===== src/rtl/ndpqs_pkg.sv =====
// Shared definitions for the NDP queue system egress side.
package ndpqs_pkg;

   localparam int unsigned DATA_WIDTH  = 480;
   localparam int unsigned CTRL_WIDTH  = 32;
   localparam int unsigned NUM_QUEUES  = 8;
   localparam int unsigned DEPTH_WIDTH = 12;
   localparam int unsigned QUANTUM     = 4;
   localparam int unsigned QID_WIDTH   = $clog2(NUM_QUEUES);

   typedef enum logic [0:0] {
      ST_IDLE,
      ST_SERVE
   } state_e;

   typedef logic [QID_WIDTH-1:0] qid_t;

endpackage


===== src/rtl/ndpqs_dequeue_if.sv =====
// Storage read port plus egress valid/ready stream of the dequeue block.
interface ndpqs_dequeue_if #(
   parameter int unsigned DW = ndpqs_pkg::DATA_WIDTH,
   parameter int unsigned CW = ndpqs_pkg::CTRL_WIDTH,
   parameter int unsigned QW = ndpqs_pkg::QID_WIDTH
);

   logic          rd_en;
   logic [QW-1:0] rd_qid;
   logic [CW-1:0] rd_ctl;
   logic [DW-1:0] rd_data;
   logic          out_valid;
   logic          out_ready;
   logic [CW-1:0] out_ctl;
   logic [DW-1:0] out_data;

   // Dequeue block side
   modport master (
      output rd_en, rd_qid, out_valid, out_ctl, out_data,
      input  rd_ctl, rd_data, out_ready
   );

   // Storage / downstream side
   modport slave (
      input  rd_en, rd_qid, out_valid, out_ctl, out_data,
      output rd_ctl, rd_data, out_ready
   );

endinterface


===== src/rtl/ndpqs_credit_buf.sv =====
// Two-entry FIFO absorbing words returned from queue storage.
module ndpqs_credit_buf #(
   parameter int unsigned W = 512
) (
   input  logic         clk,
   input  logic         rst_n,
   input  logic         push_i,
   input  logic [W-1:0] push_word_i,
   input  logic         pop_i,
   output logic [W-1:0] head_o,
   output logic         valid_o,
   output logic [1:0]   occ_o
);

   logic [W-1:0] mem_q [2];
   logic         wr_ptr_q;
   logic         rd_ptr_q;
   logic [1:0]   occ_q;
   logic         pop;

   assign valid_o = (occ_q != 2'd0);
   assign pop     = pop_i && valid_o;
   assign head_o  = mem_q[rd_ptr_q];
   assign occ_o   = occ_q;

   // Storage, pointers and occupancy; reset clears entries so the head reads zero
   always_ff @(posedge clk or negedge rst_n) begin
      if (!rst_n) begin
         mem_q[0] <= '0;
         mem_q[1] <= '0;
         wr_ptr_q <= 1'b0;
         rd_ptr_q <= 1'b0;
         occ_q    <= 2'd0;
      end else begin
         if (push_i) begin
            mem_q[wr_ptr_q] <= push_word_i;
            wr_ptr_q        <= ~wr_ptr_q;
         end
         if (pop) begin
            rd_ptr_q <= ~rd_ptr_q;
         end
         occ_q <= occ_q + {1'b0, push_i} - {1'b0, pop};
      end
   end

endmodule


===== src/rtl/ndpqs_dequeue.sv =====
// Egress side of the NDP queue system: depth tracking, quantum round-robin
// arbitration, one-word storage reads and a credit-limited return buffer.
module ndpqs_dequeue
   import ndpqs_pkg::*;
#(
   parameter int unsigned DATA_WIDTH  = ndpqs_pkg::DATA_WIDTH,
   parameter int unsigned CTRL_WIDTH  = ndpqs_pkg::CTRL_WIDTH,
   parameter int unsigned NUM_QUEUES  = ndpqs_pkg::NUM_QUEUES,
   parameter int unsigned DEPTH_WIDTH = ndpqs_pkg::DEPTH_WIDTH,
   parameter int unsigned QUANTUM     = ndpqs_pkg::QUANTUM
) (
   input  logic                              clk,
   input  logic                              rst_n,
   input  logic [NUM_QUEUES-1:0]             enq_pulse_i,
   ndpqs_dequeue_if.master                   bus,
   output logic [NUM_QUEUES*DEPTH_WIDTH-1:0] q_depth_o,
   output logic [NUM_QUEUES-1:0]             ovf_err_o
);

   localparam int unsigned QW = $clog2(NUM_QUEUES);
   localparam int unsigned BW = $clog2(QUANTUM + 1);
   localparam int unsigned WW = CTRL_WIDTH + DATA_WIDTH;

   logic [DEPTH_WIDTH-1:0] depth_q [NUM_QUEUES];
   logic [DEPTH_WIDTH-1:0] depth_d [NUM_QUEUES];
   logic [NUM_QUEUES-1:0]  ovf_q;
   logic [NUM_QUEUES-1:0]  ovf_d;
   state_e                 state_q;
   logic [QW-1:0]          sel_q;
   logic [QW-1:0]          rr_q;
   logic [BW-1:0]          burst_q;
   logic                   inflight_q;

   logic [1:0]             occ;
   logic                   out_valid;
   logic [WW-1:0]          head;
   logic                   pop;
   logic                   credit_ok;
   logic                   cur_nz;
   logic                   rd_fire;
   logic                   last_word;
   logic                   drain;
   logic                   found;
   logic [QW-1:0]          pick;
   logic [QW-1:0]          nxt_q;

   assign pop       = out_valid && bus.out_ready;
   // free = 2 - occ - inflight + pop > 0, rearranged to avoid negatives
   assign credit_ok = ({1'b0, occ} + {2'b00, inflight_q}) < (3'd2 + {2'b00, pop});
   assign cur_nz    = (depth_q[sel_q] != '0);
   assign rd_fire   = (state_q == ST_SERVE) && cur_nz && credit_ok;
   assign last_word = ((burst_q + BW'(1)) == BW'(QUANTUM));
   assign drain     = (depth_q[sel_q] == DEPTH_WIDTH'(1)) && !enq_pulse_i[sel_q];
   assign nxt_q     = QW'((32'(sel_q) + 32'd1) % NUM_QUEUES);

   assign bus.rd_en    = rd_fire;
   assign bus.rd_qid   = sel_q;
   assign bus.out_valid = out_valid;
   assign bus.out_ctl  = head[WW-1 -: CTRL_WIDTH];
   assign bus.out_data = head[DATA_WIDTH-1:0];
   assign ovf_err_o    = ovf_q;

   ndpqs_credit_buf #(
      .W (WW)
   ) u_buf (
      .clk         (clk),
      .rst_n       (rst_n),
      .push_i      (inflight_q),
      .push_word_i ({bus.rd_ctl, bus.rd_data}),
      .pop_i       (bus.out_ready),
      .head_o      (head),
      .valid_o     (out_valid),
      .occ_o       (occ)
   );

   // Next depth per queue: enqueue and read cancel; enqueue at full saturates and flags
   always_comb begin
      ovf_d = ovf_q;
      for (int unsigned i = 0; i < NUM_QUEUES; i++) begin
         depth_d[i] = depth_q[i];
         if (enq_pulse_i[i] && !(rd_fire && sel_q == QW'(i))) begin
            if (depth_q[i] == '1) begin
               ovf_d[i] = 1'b1;
            end else begin
               depth_d[i] = depth_q[i] + DEPTH_WIDTH'(1);
            end
         end else if (!enq_pulse_i[i] && rd_fire && sel_q == QW'(i)) begin
            depth_d[i] = depth_q[i] - DEPTH_WIDTH'(1);
         end
      end
   end

   // First non-empty queue at or after rr_q, wrapping
   always_comb begin
      int unsigned idx;
      idx   = 0;
      found = 1'b0;
      pick  = rr_q;
      for (int unsigned k = 0; k < NUM_QUEUES; k++) begin
         idx = (32'(rr_q) + k) % NUM_QUEUES;
         if (!found && depth_q[idx] != '0) begin
            found = 1'b1;
            pick  = QW'(idx);
         end
      end
   end

   // Flatten depth counters onto the status port
   always_comb begin
      q_depth_o = '0;
      for (int unsigned i = 0; i < NUM_QUEUES; i++) begin
         q_depth_o[i*DEPTH_WIDTH +: DEPTH_WIDTH] = depth_q[i];
      end
   end

   // Depth counters, sticky overflow flags and return-path in-flight marker
   always_ff @(posedge clk or negedge rst_n) begin
      if (!rst_n) begin
         for (int unsigned i = 0; i < NUM_QUEUES; i++) begin
            depth_q[i] <= '0;
         end
         ovf_q      <= '0;
         inflight_q <= 1'b0;
      end else begin
         for (int unsigned i = 0; i < NUM_QUEUES; i++) begin
            depth_q[i] <= depth_d[i];
         end
         ovf_q      <= ovf_d;
         inflight_q <= rd_fire;
      end
   end

   // Grant FSM: IDLE picks a queue, SERVE reads up to QUANTUM words or until empty
   always_ff @(posedge clk or negedge rst_n) begin
      if (!rst_n) begin
         state_q <= ST_IDLE;
         sel_q   <= '0;
         rr_q    <= '0;
         burst_q <= '0;
      end else begin
         unique case (state_q)
            ST_IDLE: begin
               if (found) begin
                  sel_q   <= pick;
                  burst_q <= '0;
                  state_q <= ST_SERVE;
               end
            end
            ST_SERVE: begin
               if (rd_fire) begin
                  burst_q <= burst_q + BW'(1);
                  if (last_word || drain) begin
                     rr_q    <= nxt_q;
                     state_q <= ST_IDLE;
                  end
               end else if (!cur_nz) begin
                  rr_q    <= nxt_q;
                  state_q <= ST_IDLE;
               end
            end
            default: state_q <= ST_IDLE;
         endcase
      end
   end

endmodule

===== src/flat_wrapper.sv =====
// flat-port wrapper written by rule: the top's interface ports become plain ports
module ndpqs_dequeue_flat import ndpqs_pkg::*;
#(
   parameter int unsigned DATA_WIDTH  = ndpqs_pkg::DATA_WIDTH,
   parameter int unsigned CTRL_WIDTH  = ndpqs_pkg::CTRL_WIDTH,
   parameter int unsigned NUM_QUEUES  = ndpqs_pkg::NUM_QUEUES,
   parameter int unsigned DEPTH_WIDTH = ndpqs_pkg::DEPTH_WIDTH,
   parameter int unsigned QUANTUM     = ndpqs_pkg::QUANTUM
)
  (clk, rst_n, enq_pulse_i, q_depth_o, ovf_err_o, bus_rd_en, bus_rd_qid, bus_out_valid, bus_out_ctl, bus_out_data, bus_rd_ctl, bus_rd_data, bus_out_ready);
  ndpqs_dequeue_if bus_i ();
  input  logic clk;
  input  logic rst_n;
  input  logic [NUM_QUEUES-1:0] enq_pulse_i;
  output logic [NUM_QUEUES*DEPTH_WIDTH-1:0] q_depth_o;
  output logic [NUM_QUEUES-1:0] ovf_err_o;
  output wire logic [$bits(bus_i.rd_en)-1:0] bus_rd_en;
  output wire logic [$bits(bus_i.rd_qid)-1:0] bus_rd_qid;
  output wire logic [$bits(bus_i.out_valid)-1:0] bus_out_valid;
  output wire logic [$bits(bus_i.out_ctl)-1:0] bus_out_ctl;
  output wire logic [$bits(bus_i.out_data)-1:0] bus_out_data;
  input wire logic [$bits(bus_i.rd_ctl)-1:0] bus_rd_ctl;
  input wire logic [$bits(bus_i.rd_data)-1:0] bus_rd_data;
  input wire logic [$bits(bus_i.out_ready)-1:0] bus_out_ready;
  assign bus_rd_en = bus_i.rd_en;
  assign bus_rd_qid = bus_i.rd_qid;
  assign bus_out_valid = bus_i.out_valid;
  assign bus_out_ctl = bus_i.out_ctl;
  assign bus_out_data = bus_i.out_data;
  assign bus_i.rd_ctl = bus_rd_ctl;
  assign bus_i.rd_data = bus_rd_data;
  assign bus_i.out_ready = bus_out_ready;
  ndpqs_dequeue #(.DATA_WIDTH(DATA_WIDTH), .CTRL_WIDTH(CTRL_WIDTH), .NUM_QUEUES(NUM_QUEUES), .DEPTH_WIDTH(DEPTH_WIDTH), .QUANTUM(QUANTUM)) u_core (.clk(clk), .rst_n(rst_n), .enq_pulse_i(enq_pulse_i), .bus(bus_i), .q_depth_o(q_depth_o), .ovf_err_o(ovf_err_o));
endmodule

===== config.mk =====
export PLATFORM = asap7
export DESIGN_NAME = ndpqs_dequeue_flat
export DESIGN_NICKNAME = d
export VERILOG_FILES = /design/src/rtl/ndpqs_pkg.sv /design/src/rtl/ndpqs_dequeue_if.sv /design/src/rtl/ndpqs_credit_buf.sv /design/src/rtl/ndpqs_dequeue.sv /design/src/flat_wrapper.sv
export SDC_FILE = /design/constraint.sdc
export NUM_CORES = 2
export LEC_CHECK = 0
export BUFFER_PORTS_ARGS = -buffer_cell BUFx2_ASAP7_75t_R
export CAP_MARGIN = 30
export CORE_MARGIN = 1
export CORE_UTILIZATION = 55
export CORNER = TC
export CTS_BUF_LIST = BUFx4_ASAP7_75t_R BUFx8_ASAP7_75t_R
export DETAILED_ROUTE_END_ITERATION = 12
export HOLD_SLACK_MARGIN = 12.0
export PLACE_DENSITY = 0.89
export SYNTH_ARGS = -nofsm -noshare
export SYNTH_HDL_FRONTEND = slang
export SYNTH_SLANG_ARGS = --single-unit

===== constraint.sdc =====
# times in ps, capacitances in fF
create_clock -name clk -period 870 [get_ports clk]
set_clock_uncertainty 10 [all_clocks]
set_input_delay 43.5 -clock clk [delete_from_list [all_inputs] [get_ports clk]]
set_output_delay 43.5 -clock clk [all_outputs]
set_load 2 [all_outputs]

==> flow_summary.json <==
{
  "status": "finished, violations left",
  "violations": "slew limit",
  "fin_crit_ps": 804,
  "cp.arrival_ps": 888,
  "numCtsBuffers": 139,
  "finalWorstSetupSlack_ps": 66.4,
  "end_kind": "register",
  "hold_viol": 0,
  "grtUsageTotal_pct": 21.7,
  "wl_per_cell_um": 3.70,
  "ir_drop_mv": 5.80,
  "coreArea_um2": 1560,
  "rsz0062_at_grt": "false",
  "synth_seq_cells": 1143,
  "synth.most_common_cell": "DFFASRHQNx1",
  "utilization_pct": 80.1,
  "drc": 0,
  "tns_ps": 0,
  "grt_pass1_vias": 72903,
  "min_path_type": "in2reg",
  "fmax_mhz": 1240,
  "numPortBuffers": 1143,
  "antenna_left": 0,
  "yosysWarnings": 1,
  "wl_um": 43700,
  "die_x_um": 41.7,
  "drive_above_1_share_pct": 46.7,
  "grt_pass1_wl_um": 46500,
  "max-cap-violations": 0,
  "yosys.area.top_type": "DFFASRHQNx1",
  "cp-start-kind": "register",
  "start_util_pct": 55.5,
  "synthTopCellsByArea": "DFFASRHQNx1, AO21x1, NOR2x1",
  "cellLeakagePower_uw": 0.856,
  "dr.first_iter.drc_count": 5003,
  "period_share_pct": 92.4,
  "cts.sinks": 1143,
  "yosys-top-cells-count": "DFFASRHQNx1, AO21x1, NOR2x1",
  "synthCells": 6208,
  "report.final.slew_viol_count": 756,
  "syn_avg_cell_area_um2": 0.140,
  "grt_max_degree": 175,
  "nets": 11874,
  "vias_per_cell": 8.59,
  "finalSetupViolations": 0,
  "htreeDepth": 4,
  "io_pins": 1144,
  "diodes": 0,
  "dpl.hpwl_um": 16700,
  "critPathMaxFanout": 16,
  "pwr_density_cell_nw_per_um2": 9600,
  "timing.hold.ws_ps": 18.3,
  "firstDrtPassIters": 7,
  "worst_pin_slew_ps": 520,
  "die_h_um": 41.7,
  "worstPathRequired_ps": 954,
  "synth_area_um2": 867,
  "ys_seq_area_share_pct": 50.0,
  "synth_top_cell_area_share_pct": 50.0,
  "ys.flop_type": "DFFASRHQNx1",
  "die_area_um2": 1740,
  "ctsRootBufferMaster": "BUFx8",
  "cts.reportedPaths.clkPinSlew_ps": 19,
  "relSlewSlack_pct": -62.5,
  "place_ws_ps": 106,
  "cts_tree": "done",
  "cts.path.max_buffers": 3,
  "postCtsSetupBuffers": 0,
  "globalplace.congestion": 0.638,
  "synthArstFlopShare_pct": 100,
  "path_class": "reg2reg",
  "clkLatencyLatePin_ps": 114,
  "num_vias": 101459,
  "synth_cell_types": 45,
  "grt_overflow_total": 0,
  "areaGrowthSynthToFinish_pct": 44.3,
  "rows": 146
}
==> final timing paths <==
path	start	to	slack (ps)	cells past startpoint
max	u_core.bus.rd_qid[1]$_DFFE_PN0P_	u_core.q_depth_o[42]$_DFFE_PN0P_	66	17
min	bus_rd_data[263]	u_core.u_buf.mem_q[775]$_DFFE_PN0P_	18	6
max reg2reg	u_core.bus.rd_qid[1]$_DFFE_PN0P_	u_core.q_depth_o[42]$_DFFE_PN0P_	66	17
min reg2reg	u_core.ovf_err_o[0]$_DFFE_PN0P_	u_core.ovf_err_o[0]$_DFFE_PN0P_	50	1
max in group asynchronous	rst_n	u_core.u_buf.mem_q[836]$_DFFE_PN0P_	664	7
min in group asynchronous	rst_n	u_core.u_buf.mem_q[917]$_DFFE_PN0P_	22	6
==> cell families after synthesis <==
logic type | after synthesis | synth area share, %
adders and majority gates | 8 | 0.188
and+or+nand+nor | 2024 | 20.9
buffers and inverters | 1132 | 7.24
xor gates and xnor gates | 106 | 1.97
DFF | 1143 | 50.0
other | 1 | 0.00505
AOI/OAI and AO/OA | 1794 | 19.7
==> flip-flops by register name, indices dropped and copies added, names as in the netlist <==
signal and cells:
u_core.u_buf.mem_q 1024, u_core.q_depth_o 96, u_core.ovf_err_o 8, u_core.burst_q 3, u_core.bus.rd_qid 3, u_core.rr_q 3, u_core.u_buf.occ_o 2, u_core.inflight_q 1
u_core.state_q 1, u_core.u_buf.rd_ptr_q 1, u_core.u_buf.wr_ptr_q 1
==> worst max-delay path, stage by stage, from the launching register on <==
cell and delay, ps:
DFFASRHQNx1 113, NAND2x1 60, BUFx3 41, AO21x1 22, OA211x2 27, AND5x1 40, OA211x2 60, NOR2x1 42
OR2x2 49, INVx1 60, FAx1 53, INVx1 31, AND4x1 40, OR2x2 26, AOI22x1 18, XNOR2x2 34
AND2x2 21, XNOR2x2 29
==> metrics by stage <==
step | cells | power (µW) | cell area (µm²)
3_5_place_dp | 8475 | 8810 | 986
5_1_grt | 11805 | 12000 | 1250
3_3_place_gp | 8474 | 8710 | 986
4_1_cts | 10456 | 10500 | 1150
2_1_floorplan | 7350 | 7570 | 917
6_report | 11805 | 12000 | 1250
==> per-layer routing <==
| layer | vias up | wire length (µm) | global-route usage (%) |
|---|---|---|---|
| M7 | - | 188 | 0.603 |
| M6 | 68 | 619 | 0.604 |
| M5 | 618 | 5030 | 11.6 |
| M4 | 4820 | 10000 | 12.3 |
| M3 | 19368 | 19700 | 44.4 |
| M2 | 47470 | 8190 | 38.4 |
| M1 | 29115 | - | - |
==> final cells by class <==
class | instances | area [µm²]
clock inverter | 24 | 3.95
inverter | 692 | 30.4
tap | 366 | 10.7
fill | 3351 | 311
tie | 1143 | 50.0
clock buffer | 213 | 33.6
timing repair buffer | 4292 | 318
multi-input combinational | 3932 | 371
sequential | 1143 | 433
==> report_power, final <==
| part | internal (µW) | switching, µW | total (µW) |
|---|---|---|---|
| clock network | 751 | 704 | 1460 |
| registers | 2650 | 974 | 3630 |
| logic | 3150 | 3790 | 6940 |
| total | 6550 | 5470 | 12000 |
==> layout by cell type (no fill, tap or decap), types with 6 or more instances in the layout <==
cell type | synthesis | routed
OA21x2 | 583 | 583
AOI21x1 | 24 | 24
AO21x1 | 1096 | 1096
OR4x1 | 57 | 57
OAI21x1 | 31 | 31
BUFx8 | 0 | 165
INVx1 | 684 | 684
NOR2x1 | 1059 | 1058
DFFASRHQNx1 | 1143 | 1143
OR3x1 | 52 | 52
AO32x1 | 9 | 9
AND3x1 | 74 | 74
FAx1 | 8 | 8
AND5x1 | 31 | 31
OR5x1 | 18 | 18
BUFx4 | 0 | 50
BUFx6f | 2 | 11
INVx2 | 6 | 9
BUFx24 | 0 | 6
NAND2x1 | 563 | 563
BUFx2 | 434 | 4229
AND2x2 | 65 | 65
OA211x2 | 18 | 18
XNOR2x2 | 99 | 99
OR2x2 | 19 | 19
NAND3x1 | 8 | 8
BUFx10 | 0 | 15
AOI211x1 | 6 | 6
AND4x1 | 73 | 73
BUFx3 | 4 | 29
TIEHIx1 | 1 | 1143
==> what timing repair did <==
action,CTS,global route
hold endpoints to repair,1173,568
setup endpoints to repair,0,0
hold buffers,1744,1344
No activity file was read; power rests on OpenSTA's default activity.
